===== config.mk =====
export PLATFORM = asap7
export DESIGN_NAME = uart_tx_flat
export DESIGN_NICKNAME = d
export VERILOG_FILES = /design/src/rtl/uart_tx_if.sv /design/src/rtl/uart_tx.sv /design/src/flat_wrapper.sv
export SDC_FILE = /design/constraint.sdc
export NUM_CORES = 1
export LEC_CHECK = 0
export ABC_AREA = 0
export BUFFER_PORTS_ARGS = -buffer_cell BUFx2_ASAP7_75t_R
export CORE_AREA = 1.5 1.5 11.7 11.9
export CORNER = BC
export DETAILED_ROUTE_END_ITERATION = 7
export DIE_AREA = 0 0 13.2 13.4
export MAX_ROUTING_LAYER = M5
export PLACE_DENSITY = 0.5
export SETUP_SLACK_MARGIN = 2.0
export SYNTH_ARGS = -nofsm -noshare
export SYNTH_HDL_FRONTEND = slang
export SYNTH_SLANG_ARGS = --single-unit

===== constraint.sdc =====
# times in ps, capacitances in fF
create_clock -name clk -period 415 [get_ports clk]
set_input_delay 83 -clock clk [delete_from_list [all_inputs] [get_ports clk]]
set_output_delay 83 -clock clk [all_outputs]
set_load 2 [all_outputs]

===== src/rtl/uart_tx_if.sv =====
// Parallel request / serial line bundle between a byte producer and uart_tx.
// The master side owns the request and configuration; the slave side owns the line and busy.
interface uart_tx_if #(
    parameter int PRESCALE_W = 6
);
    logic [7:0]            p_data;
    logic                  data_valid;
    logic                  par_en;
    logic                  par_typ;
    logic [PRESCALE_W-1:0] prescale;
    logic                  tx_out;
    logic                  busy;

    modport master (
        output p_data, data_valid, par_en, par_typ, prescale,
        input  tx_out, busy
    );

    modport slave (
        input  p_data, data_valid, par_en, par_typ, prescale,
        output tx_out, busy
    );
endinterface


===== src/rtl/uart_tx.sv =====
// UART transmitter: start bit, 8 data bits LSB first, optional parity, stop bit.
// Each bit is held for a latched prescale count of clk cycles; all outputs are registered.
module uart_tx #(
    parameter int PRESCALE_W = 6
) (
    input  logic     clk,
    input  logic     rst,
    uart_tx_if.slave bus
);
    typedef enum logic [2:0] {IDLE, START, DATA, PARITY, STOP} state_t;

    localparam logic [PRESCALE_W-1:0] P_ONE = PRESCALE_W'(1);
    localparam logic [PRESCALE_W-1:0] P_TWO = PRESCALE_W'(2);

    state_t                state, state_n;
    logic [PRESCALE_W-1:0] edge_cnt, edge_n;
    logic [PRESCALE_W-1:0] edge_last, edge_last_n;
    logic [2:0]            bit_cnt, bit_n;
    logic [7:0]            data_q, data_n;
    logic                  par_en_q, par_en_n;
    logic                  par_typ_q, par_typ_n;
    logic                  tx_q, tx_n;
    logic                  busy_q, busy_n;

    always_ff @(posedge clk) begin
        if (rst) begin
            state     <= IDLE;
            edge_cnt  <= '0;
            edge_last <= '0;
            bit_cnt   <= '0;
            data_q    <= '0;
            par_en_q  <= 1'b0;
            par_typ_q <= 1'b0;
            tx_q      <= 1'b1;
            busy_q    <= 1'b0;
        end else begin
            state     <= state_n;
            edge_cnt  <= edge_n;
            edge_last <= edge_last_n;
            bit_cnt   <= bit_n;
            data_q    <= data_n;
            par_en_q  <= par_en_n;
            par_typ_q <= par_typ_n;
            tx_q      <= tx_n;
            busy_q    <= busy_n;
        end
    end

    always_comb begin
        state_n     = state;
        edge_n      = edge_cnt;
        edge_last_n = edge_last;
        bit_n       = bit_cnt;
        data_n      = data_q;
        par_en_n    = par_en_q;
        par_typ_n   = par_typ_q;
        tx_n        = tx_q;
        busy_n      = busy_q;

        if (state == IDLE) begin
            if (bus.data_valid) begin
                state_n     = START;
                edge_n      = '0;
                // Store P-1 directly so the wrap compare needs no subtractor per cycle.
                edge_last_n = (bus.prescale < P_TWO) ? P_ONE : bus.prescale - P_ONE;
                data_n      = bus.p_data;
                par_en_n    = bus.par_en;
                par_typ_n   = bus.par_typ;
                tx_n        = 1'b0;
                busy_n      = 1'b1;
            end
        end else if (edge_cnt != edge_last) begin
            edge_n = edge_cnt + P_ONE;
        end else begin
            edge_n = '0;
            unique case (state)
                START: begin
                    state_n = DATA;
                    bit_n   = 3'd0;
                    tx_n    = data_q[0];
                end
                DATA: begin
                    if (bit_cnt == 3'd7) begin
                        state_n = par_en_q ? PARITY : STOP;
                        tx_n    = par_en_q ? (^data_q ^ par_typ_q) : 1'b1;
                    end else begin
                        bit_n = bit_cnt + 3'd1;
                        tx_n  = data_q[bit_n];
                    end
                end
                PARITY: begin
                    state_n = STOP;
                    tx_n    = 1'b1;
                end
                STOP: begin
                    state_n = IDLE;
                    tx_n    = 1'b1;
                    busy_n  = 1'b0;
                end
                default: begin
                    state_n = IDLE;
                    tx_n    = 1'b1;
                    busy_n  = 1'b0;
                end
            endcase
        end
    end

    assign bus.tx_out = tx_q;
    assign bus.busy   = busy_q;
endmodule


===== src/flat_wrapper.sv =====
// flat-port wrapper written by rule: the top's interface ports become plain ports
module uart_tx_flat 
#(
    parameter int PRESCALE_W = 6
)
  (clk, rst, bus_p_data, bus_data_valid, bus_par_en, bus_par_typ, bus_prescale, bus_tx_out, bus_busy);
  uart_tx_if #(.PRESCALE_W(PRESCALE_W)) bus_i ();
  input  logic clk;
  input  logic rst;
  input wire logic [$bits(bus_i.p_data)-1:0] bus_p_data;
  input wire logic [$bits(bus_i.data_valid)-1:0] bus_data_valid;
  input wire logic [$bits(bus_i.par_en)-1:0] bus_par_en;
  input wire logic [$bits(bus_i.par_typ)-1:0] bus_par_typ;
  input wire logic [$bits(bus_i.prescale)-1:0] bus_prescale;
  output wire logic [$bits(bus_i.tx_out)-1:0] bus_tx_out;
  output wire logic [$bits(bus_i.busy)-1:0] bus_busy;
  assign bus_i.p_data = bus_p_data;
  assign bus_i.data_valid = bus_data_valid;
  assign bus_i.par_en = bus_par_en;
  assign bus_i.par_typ = bus_par_typ;
  assign bus_i.prescale = bus_prescale;
  assign bus_tx_out = bus_i.tx_out;
  assign bus_busy = bus_i.busy;
  uart_tx #(.PRESCALE_W(PRESCALE_W)) u_core (.clk(clk), .rst(rst), .bus(bus_i));
endmodule

== After elaboration in Yosys (flattened, before gate mapping) ==
Cells that the tools add are included.

* Bits of input ports: 19
* Latch bits: 0
* ROM bits: 0
* Memory bits (writable): 0
* Memories: 0
* Output and inout bits: 2
* Flip-flop bits (word level): 30

* Divide/modulo/power cells: 0
* Bitwise operators: 3
* Order comparisons: 2
* Add/subtract/negate cells: 3
* Shift-type cells: 0
* Equal/unequal tests: 10
* Multiplexer cells: 24
* Reduce and logical (&&, ||, !) cells: 9
* Multipliers: 0

{| class="wikitable"
|+ Operators by type and width
! operator !! number
|-
| 6-bit 2-to-1 mux || 4
|-
| 3-bit 2-to-1 mux || 6
|-
| 1-bit 2-to-1 mux || 10
|-
| 3-bit one-hot mux with 3 select lines || 1
|-
| 8-bit parity || 1
|-
| 6-bit by 1-bit adder with 6-bit output (second input constant) || 1
|-
| 3-bit by 2-bit equality test with 1-bit output (second input constant) || 2
|-
| 6-bit by 2-bit < comparator with 1-bit output (second input constant) || 1
|-
| 6-bit inequality test || 1
|-
| 3-bit one-hot mux with 2 select lines || 1
|-
| 3-bit AND reduction || 2
|-
| 6-bit by 1-bit subtractor with 6-bit output (second input constant) || 1
|-
| 3-bit by 4-bit < comparator with 1-bit output (second input constant) || 1
|-
| 2-bit by 1-bit inequality test with 1-bit output (second input constant) || 2
|-
| 2-bit inequality test (second input constant) || 2
|-
| 2-bit AND reduction || 2
|-
| 4-bit AND reduction || 1
|-
| 3-bit by 1-bit adder with 3-bit output (second input constant) || 1
|-
| 1-bit binary-select mux with 3-bit select || 1
|-
| 3-bit by 1-bit equality test with 1-bit output (second input constant) || 1
|-
| 3-bit equality test (second input constant) || 1
|-
| 3-bit logical NOT || 1
|-
| 3-bit by 1-bit inequality test with 1-bit output (second input constant) || 1
|-
| 3-bit OR reduction || 1
|-
| 4 further kinds || 5
|}

== Depth between registers and ports, before layout ==
Gate-level depths: netlist of run 1.

* Depth in word-level cells: 7
* Gate-level depth with buffers: 7

== Worst setup path before layout of run 1 ==
No wires, ideal clock.

* Path kind: register to register
* Start point: register u_core.edge_cnt[3]
* End point: register u_core.state[2]
* Path buffers: 0
* Setup time: 15.2 ps
* Arrival time: 173.5 ps
* Stages on the path, launching flop included: 7
* Setup slack: 226.4 ps
* Data required time: 399.8 ps
* Clock period less this slack: 188.6 ps
* Cells stage by stage: DFFHQNx1 > XNOR2x2 > AND4x2 > AND3x2 > NOR2x2 > OR4x1 > AOI21x1

* Word-level cells in the longest chain between the ends: 3

{| class="wikitable"
|+ Ends and longest elaborated chain
! what !! RTL line !! RTL
|-
| from (decl) || uart_tx.sv:16 || <nowiki>logic [PRESCALE_W-1:0] edge_cnt, edge_n;</nowiki>
|-
| from (signal assigned) || uart_tx.sv:38 || <nowiki>edge_cnt <= edge_n;</nowiki>
|-
| 6-bit inequality test || uart_tx.sv:72 || <nowiki>end else if (edge_cnt != edge_last) begin</nowiki>
|-
| 2-bit by 1-bit inequality test with 1-bit output (no source line) || -- ||
|-
| 3-bit AND reduction (no source line) || -- ||
|-
| to (signal assigned) || uart_tx.sv:37 || <nowiki>state <= state_n;</nowiki>
|-
| to (decl) || uart_tx.sv:15 || <nowiki>state_t state, state_n;</nowiki>
|}

Every way passes these cells.
A chain may end at the register's enable or synchronous reset.

== Final worst setup path of run 1 ==
* Start point: register u_core.state[1]
* End point: register u_core.state[2]

* Word-level cells in the longest chain between the ends: 4
* Elaborated cells between the ends (all ways): 11
* Classes of those cells: 6 x eq/ne; 3 x mux; 2 x reduce/logical

{| class="wikitable"
|+ Ends and longest elaborated chain
! what !! RTL line !! RTL
|-
| 3-bit by 2-bit equality test with 1-bit output or 3-bit by 1-bit equality test with 1-bit output (tied branches) || uart_tx.sv:76 || <nowiki>unique case (state)</nowiki>
|-
| 3-bit one-hot mux with 3 select lines || uart_tx.sv:76 ||
|-
| 3-bit 2-to-1 mux || uart_tx.sv:72 ||
|-
| 3-bit 2-to-1 mux || uart_tx.sv:60 || <nowiki>if (state == IDLE) begin</nowiki>
|}

Several ways; a longest one is shown, not always the timed one. The select of a mux whose other input is x is not followed.

==> qor.csv, run 1 <==
metric;value;unit
status;finished, final reports clean;
core area;104;µm²
mapped cell area;25.3;µm²
Internal Power;0.337;mW
Hold Buf Count CTS;0;
commonest non-fill, non-tap cell in the layout;DFFHQNx1;
Clock Skew;2.56;ps
Synth Register Bits;30;
wirelength, routed;461;µm
count of cell types in the netlist;33;
maxcap violations;0;
Worst Slack Setup Final;211;ps
Logic pwr share;52.9;%
commonest cells after routing, fill and taps aside;DFFHQNx1 (30), BUFx2 (25), INVx1 (22);
ANT cells;0;
vias per std cell;5.67;
Leak Pwr;18.1;nW
post-CTS sizing;0;
largest net degree at the start of global routing;20;
Final period util;49.1;%
placed instance count;285;
Worst Path Class, Setup;reg -> reg;
clk sinks;30;
slew margin rel.;65.7;%
Worst path slowest cell;DFFHQNx1;
Remaining DRCs;0;
arrival time of the worst setup path;230;ps
CP Launch Type;register;
crit-path cells;AND3x1 > AND2x2 > NOR2x2 > OR4x1 > AOI21x1;
Seq pwr share;33.7;%
first-pass GRT wire length;750;µm
Syn-to-layout area delta;14.9;%
Longest Clk Path Bufs;2;
sequential share of the synthesized area;34.6;%
routability cong.;0.543;
total CTS buffers;5;
Post-CTS Setup Bufs;0;
Peak supply drop;2410;µV
pwr dens;18500;mW/mm²
final cell count without fillers;293;
IO Pins;21;
WL M2;201;µm
TNS Setup;0;ps
Post-Syn Area per Cell;0.130;µm²
post-layout minimum cycle time;204;ps
Port Buffers;20;
synth top area cells;DFFHQNx1 (35%), OA211x2 (8.3%), XNOR2x2 (8.2%);
R2R setup slack;211;ps
Clock power frac;13.4;%
Filler cells;500;
GRT overflow;0;
FP Rows;38;
fin nets;235;
WP data required;441;ps
Synthesis Warnings;1;
Root Driver;BUFx2;
router iterations before antenna repair;2;
Hold Vio Cnt, Final;0;
M3 Wirelength;209;µm
chip width;13.2;µm
net switching power;0.201;mW
wire per inst;1.57;µm
Total Power;0.537;mW
Slew Limit Fails;0;
Final setup viols;0;
Worst-Margin Slew;110;ps
fmax;4.91;GHz
largest area contributor in the netlist;DFFHQNx1;
CP endpoint kind;register;
post-synth top area share;34.6;%
TritonCTS clock tree;done;
WHS;49.1;ps
initial DRC count;31;
share of layout cells above drive strength 1;42.4;%
antenna-violating nets left;0;
vias after detailed routing;1661;
vias in the first global route;1643;
die area;177;µm²
switching share of power;37.4;%
Final HPWL DP;355;µm
Initial Util;24.3;%
Critical Path Fanout Max;13;
chip height;13.4;µm
Tot GR Track Use;4.34;%
HP Class;reg -> reg;
Cells after Synth;195;
H-tree depth;2;
Worst-path clk slew;21;ps
M4 wire length;25;µm
RSZ-0062 raised after global routing;no;
clock latency on the worst-skew pair;37;ps
Slowest Stage Delay on Critical Path;56;ps
DP Worst Slack;191;ps
Syn Nets;214;
-- worst paths after layout --
check             cells after the start                 from                  end
setup / recovery                      5      u_core.state[1]      u_core.state[2]
hold / removal                        2  u_core.edge_last[3]  u_core.edge_last[3]
setup reg to reg                      5      u_core.state[1]      u_core.state[2]
hold reg to reg                       2  u_core.edge_last[3]  u_core.edge_last[3]
-- synthesized netlist by cell type, drive strengths merged --
cell / number
DFFHQN: 30
OA21: 5
AOI21: 6
OAI21: 3
OA211: 18
BUF: 6
AND2: 12
AO21: 12
AO221: 2
XOR2: 3
AND4: 2
OR3: 11
AO32: 3
OR4: 4
XNOR2: 15
INV: 22
NAND2: 17
OR2: 6
AND3: 5
OR5: 1
OAI22: 2
NOR2: 9
AOI211: 1
-- power groups by stage --
stage | Clock, mW | Sequential, mW | Combinational, mW
2_1_floorplan | 0 | 0.182 | 0.259
3_3_place_gp | 0 | 0.187 | 0.285
3_5_place_dp | 0 | 0.186 | 0.286
4_1_cts | 0.0738 | 0.181 | 0.286
5_1_grt | 0.0775 | 0.183 | 0.298
6_report | 0.0720 | 0.181 | 0.284
-- worst max-delay path: cells and delay by family (launching register included) --
kind / cells / cell delay (ps)
flip-flops: 1 / 56
AO/OA/AOI/OAI: 1 / 10
AND/OR/NAND/NOR: 4 / 124
-- logic make-up (layout without fill, tap and decap cells) --
family / after synthesis / count (layout) / synth area share (%)
simple gates: 67 / 67 / 24.5
buf+inv: 28 / 50 / 6.29
compound gates: 52 / 52 / 23.1
xor+xnor: 18 / 18 / 11.5
flops: 30 / 30 / 34.6
-- per-stage QoR --
stage	utilization, %	cell area (µm²)
6_report	27.9	29.0
5_1_grt	27.9	29.0
4_1_cts	27.9	29.0
3_5_place_dp	27.2	28.3
3_3_place_gp	27.2	28.3
2_1_floorplan	-	25.3
-- area by class of cell --
cell class / count / area, µm² / share of cell area [%]
sequential: 30 / 8.75 / 30.1
timing repair buffer: 20 / 1.46 / 5.02
clock buffer: 8 / 0.714 / 2.46
inverter: 22 / 0.962 / 3.31
multi-input combinational: 137 / 14.9 / 51.5
tap: 76 / 2.22 / 7.63
-- registers in the layout, indices dropped and copies added (netlist names) --
name,flops
u_core.par_typ_q,1
u_core.bus.tx_out,1
u_core.state,3
u_core.bit_cnt,3
u_core.bus.busy,1
u_core.data_q,8
u_core.par_en_q,1
u_core.edge_last,6
u_core.edge_cnt,6
-- per-layer routing --
metal | vias to the layer above | track usage (%) | share of wire (%)
M1 | 709 | - | -
M2 | 874 | 7.04 | 44
M3 | 62 | 6.19 | 45
M4 | 16 | 1.32 | 5.4
M5 | 0 | 1.82 | 5.4
M6 | 0 | - | 0
M7 | - | - | 0
No activity file was read; power rests on OpenSTA's default activity.
==> run 2: changes to the inputs <==
ABC_AREA = 1   (was 0)
CORE_AREA = 1.5 1.5 12.4 12.6   (was 1.5 1.5 11.7 11.9)
DIE_AREA = 0 0 13.9 14.1   (was 0 0 13.2 13.4)
PLACE_DENSITY = 0.51   (was 0.5)
clock period = 175 ps   (was 415 ps; I/O delays follow)
==> qor.csv, run 2 <==
metric;value;unit;change
commonest non-fill, non-tap cell in the layout;BUFx3;;
die area;196;µm²;+11%
Slew Limit Fails;0;;unchanged
CP Launch Type;register;;
Worst path slowest cell;DFFHQNx2;;
maxcap violations;0;;unchanged
Worst-path clk slew;18;ps;-3 ps
CP endpoint kind;register;;
FF-to-FF End;u_core.state[1];;
count of cell types in the netlist;30;;-9.1%
fmax;5.82;GHz;+19%
Filler cells;568;;+14%
Post-Syn Area per Cell;0.126;µm²;-2.8%
antenna-violating nets left;0;;unchanged
Root Driver;BUFx4;;
CP Buf/Inv Count;0;;unchanged
synth cell count leaders;DFFHQNx1 (30), OA21x2 (26), INVx1 (25), NAND2x1 (20), NOR2x1 (19);;
fin nets;301;;+28%
Port Buffers;20;;unchanged
M4 wire length;23;µm;-8.0%
commonest cells after routing, fill and taps aside;BUFx3 (33), DFFHQNx1 (29), OA21x2 (26);;
R2R setup slack;3;ps;-208 ps
TritonCTS clock tree;done;;
vias per std cell;5.32;;-6.1%
routability cong.;0.534;;-1.7%
post-layout minimum cycle time;172;ps;-32.1 ps
most common cell in the netlist;DFFHQNx1;;
M3 Wirelength;239;µm;+14%
Worst R2R Start;u_core.edge_cnt[0];;
Synth Register Bits;30;;unchanged
most used cell, CP;NAND2x2;;
Worst Path Class, Setup;reg -> reg;;
clk sinks;30;;unchanged
first-pass GRT wire length;878;µm;+17%
Syn-to-layout area delta;27.2;%;
Syn Nets;247;;+15%
Synthesis Warnings;1;;unchanged
Crit. Startpoint;u_core.edge_cnt[0];;
beginning of the worst hold path;bus_prescale[0];;
router iterations before antenna repair;3;;+1
FP Rows;40;;+5.3%
largest net degree at the start of global routing;23;;+15%
dominant synthesized flop cell;DFFHQNx1;;
status;finished, final reports clean;;
wirelength, routed;533;µm;+16%
slew margin rel.;86.7;%;+21 points
initial DRC count;22;;-29%
ANT cells;0;;unchanged
TNS Setup;0;ps;unchanged
sequential share of the synthesized area;30.4;%;-4.2 points
pwr dens;48000;mW/mm²;+160%
Crit. path cell count;7;;+2
post-synth top area share;30.4;%;-4.2 points
mapped cell area;28.7;µm²;+14%
GRT overflow;0;;unchanged
IO Pins;21;;unchanged
clock latency on the worst-skew pair;42;ps;+5 ps
vias after detailed routing;1932;;+16%
Initial Util;24.5;%;+0.24 points
Tot GR Track Use;4.56;%;+0.22 points
asr flop ratio synth;0;%;unchanged
max FFs per register;8;;unchanged
Critical Path Fanout Max;5;;-8
r2r worst-path depth;7;;+2
core area;117;µm²;+13%
crit path capture;u_core.state[1];;
Hold Vio Cnt, Final;0;;unchanged
H-tree depth;2;;unchanged
wire per inst;1.47;µm;-6.7%
WL M2;259;µm;+29%
Worst-Margin Slew;42.6;ps;-67.3 ps
Clock Skew;3.66;ps;+1.11 ps
Total Power;1.75;mW;+230%
Regs by FF count;u_core.data_q x8, u_core.edge_cnt x6, u_core.edge_last x6;;
Remaining DRCs;0;;unchanged
Final setup viols;0;;unchanged
total CTS buffers;5;;unchanged
WHS;6.13;ps;-42.9 ps
largest register by flop count;u_core.data_q;;
CP top delay family;simple AND/OR/NAND/NOR gates;;
Longest Clk Path Bufs;2;;unchanged
Leak Pwr;24.8;nW;+37%
Cells after Synth;228;;+17%
Final period util;98.1;%;+49 points
chip width;13.9;µm;+5.3%
HP Class;in -> reg;;
Slowest Stage Delay on Critical Path;52;ps;-4 ps
chip height;14.1;µm;+5.2%
RSZ-0062 raised after global routing;yes;;
WP data required;213;ps;-228 ps
synth top area cells;DFFHQNx1 (30%), OA21x2 (9.2%), XOR2x2 (6.1%);;
crit-path cells;XNOR2x2 > NAND2x2 > NOR2x2 > NAND2x2 > NAND2x2 > AND2x4 > OA21x2;;
largest area contributor in the netlist;DFFHQNx1;;
vias in the first global route;1909;;+16%
share of layout cells above drive strength 1;51.9;%;+9.5 points
Final HPWL DP;430;µm;+21%
Peak supply drop;9860;µV;+310%
arrival time of the worst setup path;209;ps;-20 ps
-- run 2: metrics by stage --
stage	instances	setup slack (ps)	utilization, %	area [µm²]
5_1_grt	363	-1.11	31.2	36.6
2_1_floorplan	228	-0.522	-	28.8
6_report	363	3.27	31.2	36.6
3_3_place_gp	353	-1.05	29.7	34.8
3_5_place_dp	353	-0.905	29.7	34.8
4_1_cts	361	2.81	30.8	36.1
-- run 2: worst min-delay path by stage --
stage,endpoint,slack [ps],depth (start not counted)
2_1_floorplan,u_core.edge_last[0],35,1
3_3_place_gp,u_core.edge_last[0],46,1
3_5_place_dp,u_core.edge_last[0],46,1
4_1_cts,u_core.edge_last[0],5,2
5_1_grt,u_core.data_q[7],6,2
6_report,u_core.edge_last[0],6,2
-- run 2: per-layer routing --
| layer | vias to the layer above | share of wire (%) | track usage (%) |
|---|---|---|---|
| M7 | - | 0 | - |
| M6 | 0 | 0 | - |
| M5 | 0 | 2.1 | 0.877 |
| M4 | 14 | 4.3 | 1.32 |
| M3 | 48 | 45 | 6.31 |
| M2 | 1029 | 49 | 8.59 |
| M1 | 841 | - | - |
-- run 2: area by class of cell --
type	instances	area [µm²]	share of cell area [%]
inverters	31	1.49	4.07
flip-flops and latches	30	8.76	24.0
well taps	80	2.33	6.38
multi-input cells	159	18.1	49.4
clock buffers	8	1.30	3.55
repair buffers	55	4.61	12.6
-- run 2: power by group --
part | total [mW] | switching (mW) | internal [mW] | leakage [nW]
sequential | 0.433 | 0.0611 | 0.372 | 4.89
combinational | 1.02 | 0.499 | 0.525 | 18.7
clock | 0.296 | 0.0997 | 0.196 | 1.15
-- run 2: kinds of logic after synthesis --
| kind of cell | count (synthesis) | synth area share (%) |
|---|---|---|
| and+or+nand+nor | 73 | 25.2 |
| AOI/OAI and AO/OA | 63 | 23.8 |
| buffers and inverters | 39 | 7.56 |
| DFF | 30 | 30.4 |
| xor gates and xnor gates | 23 | 13.0 |
-- run 2: what timing repair did --
action,CTS,global route
resized for setup,0,7
setup endpoints to repair,0,13
hold buffers,0,0
hold endpoints to repair,0,0
setup buffers,0,2
-- run 2: worst register-to-register path, delay by kind of cell (launching register included) --
kind,cells,stage delay [ps]
compound gates,1,17
flops,1,52
xor+xnor,1,30
simple gates,5,68
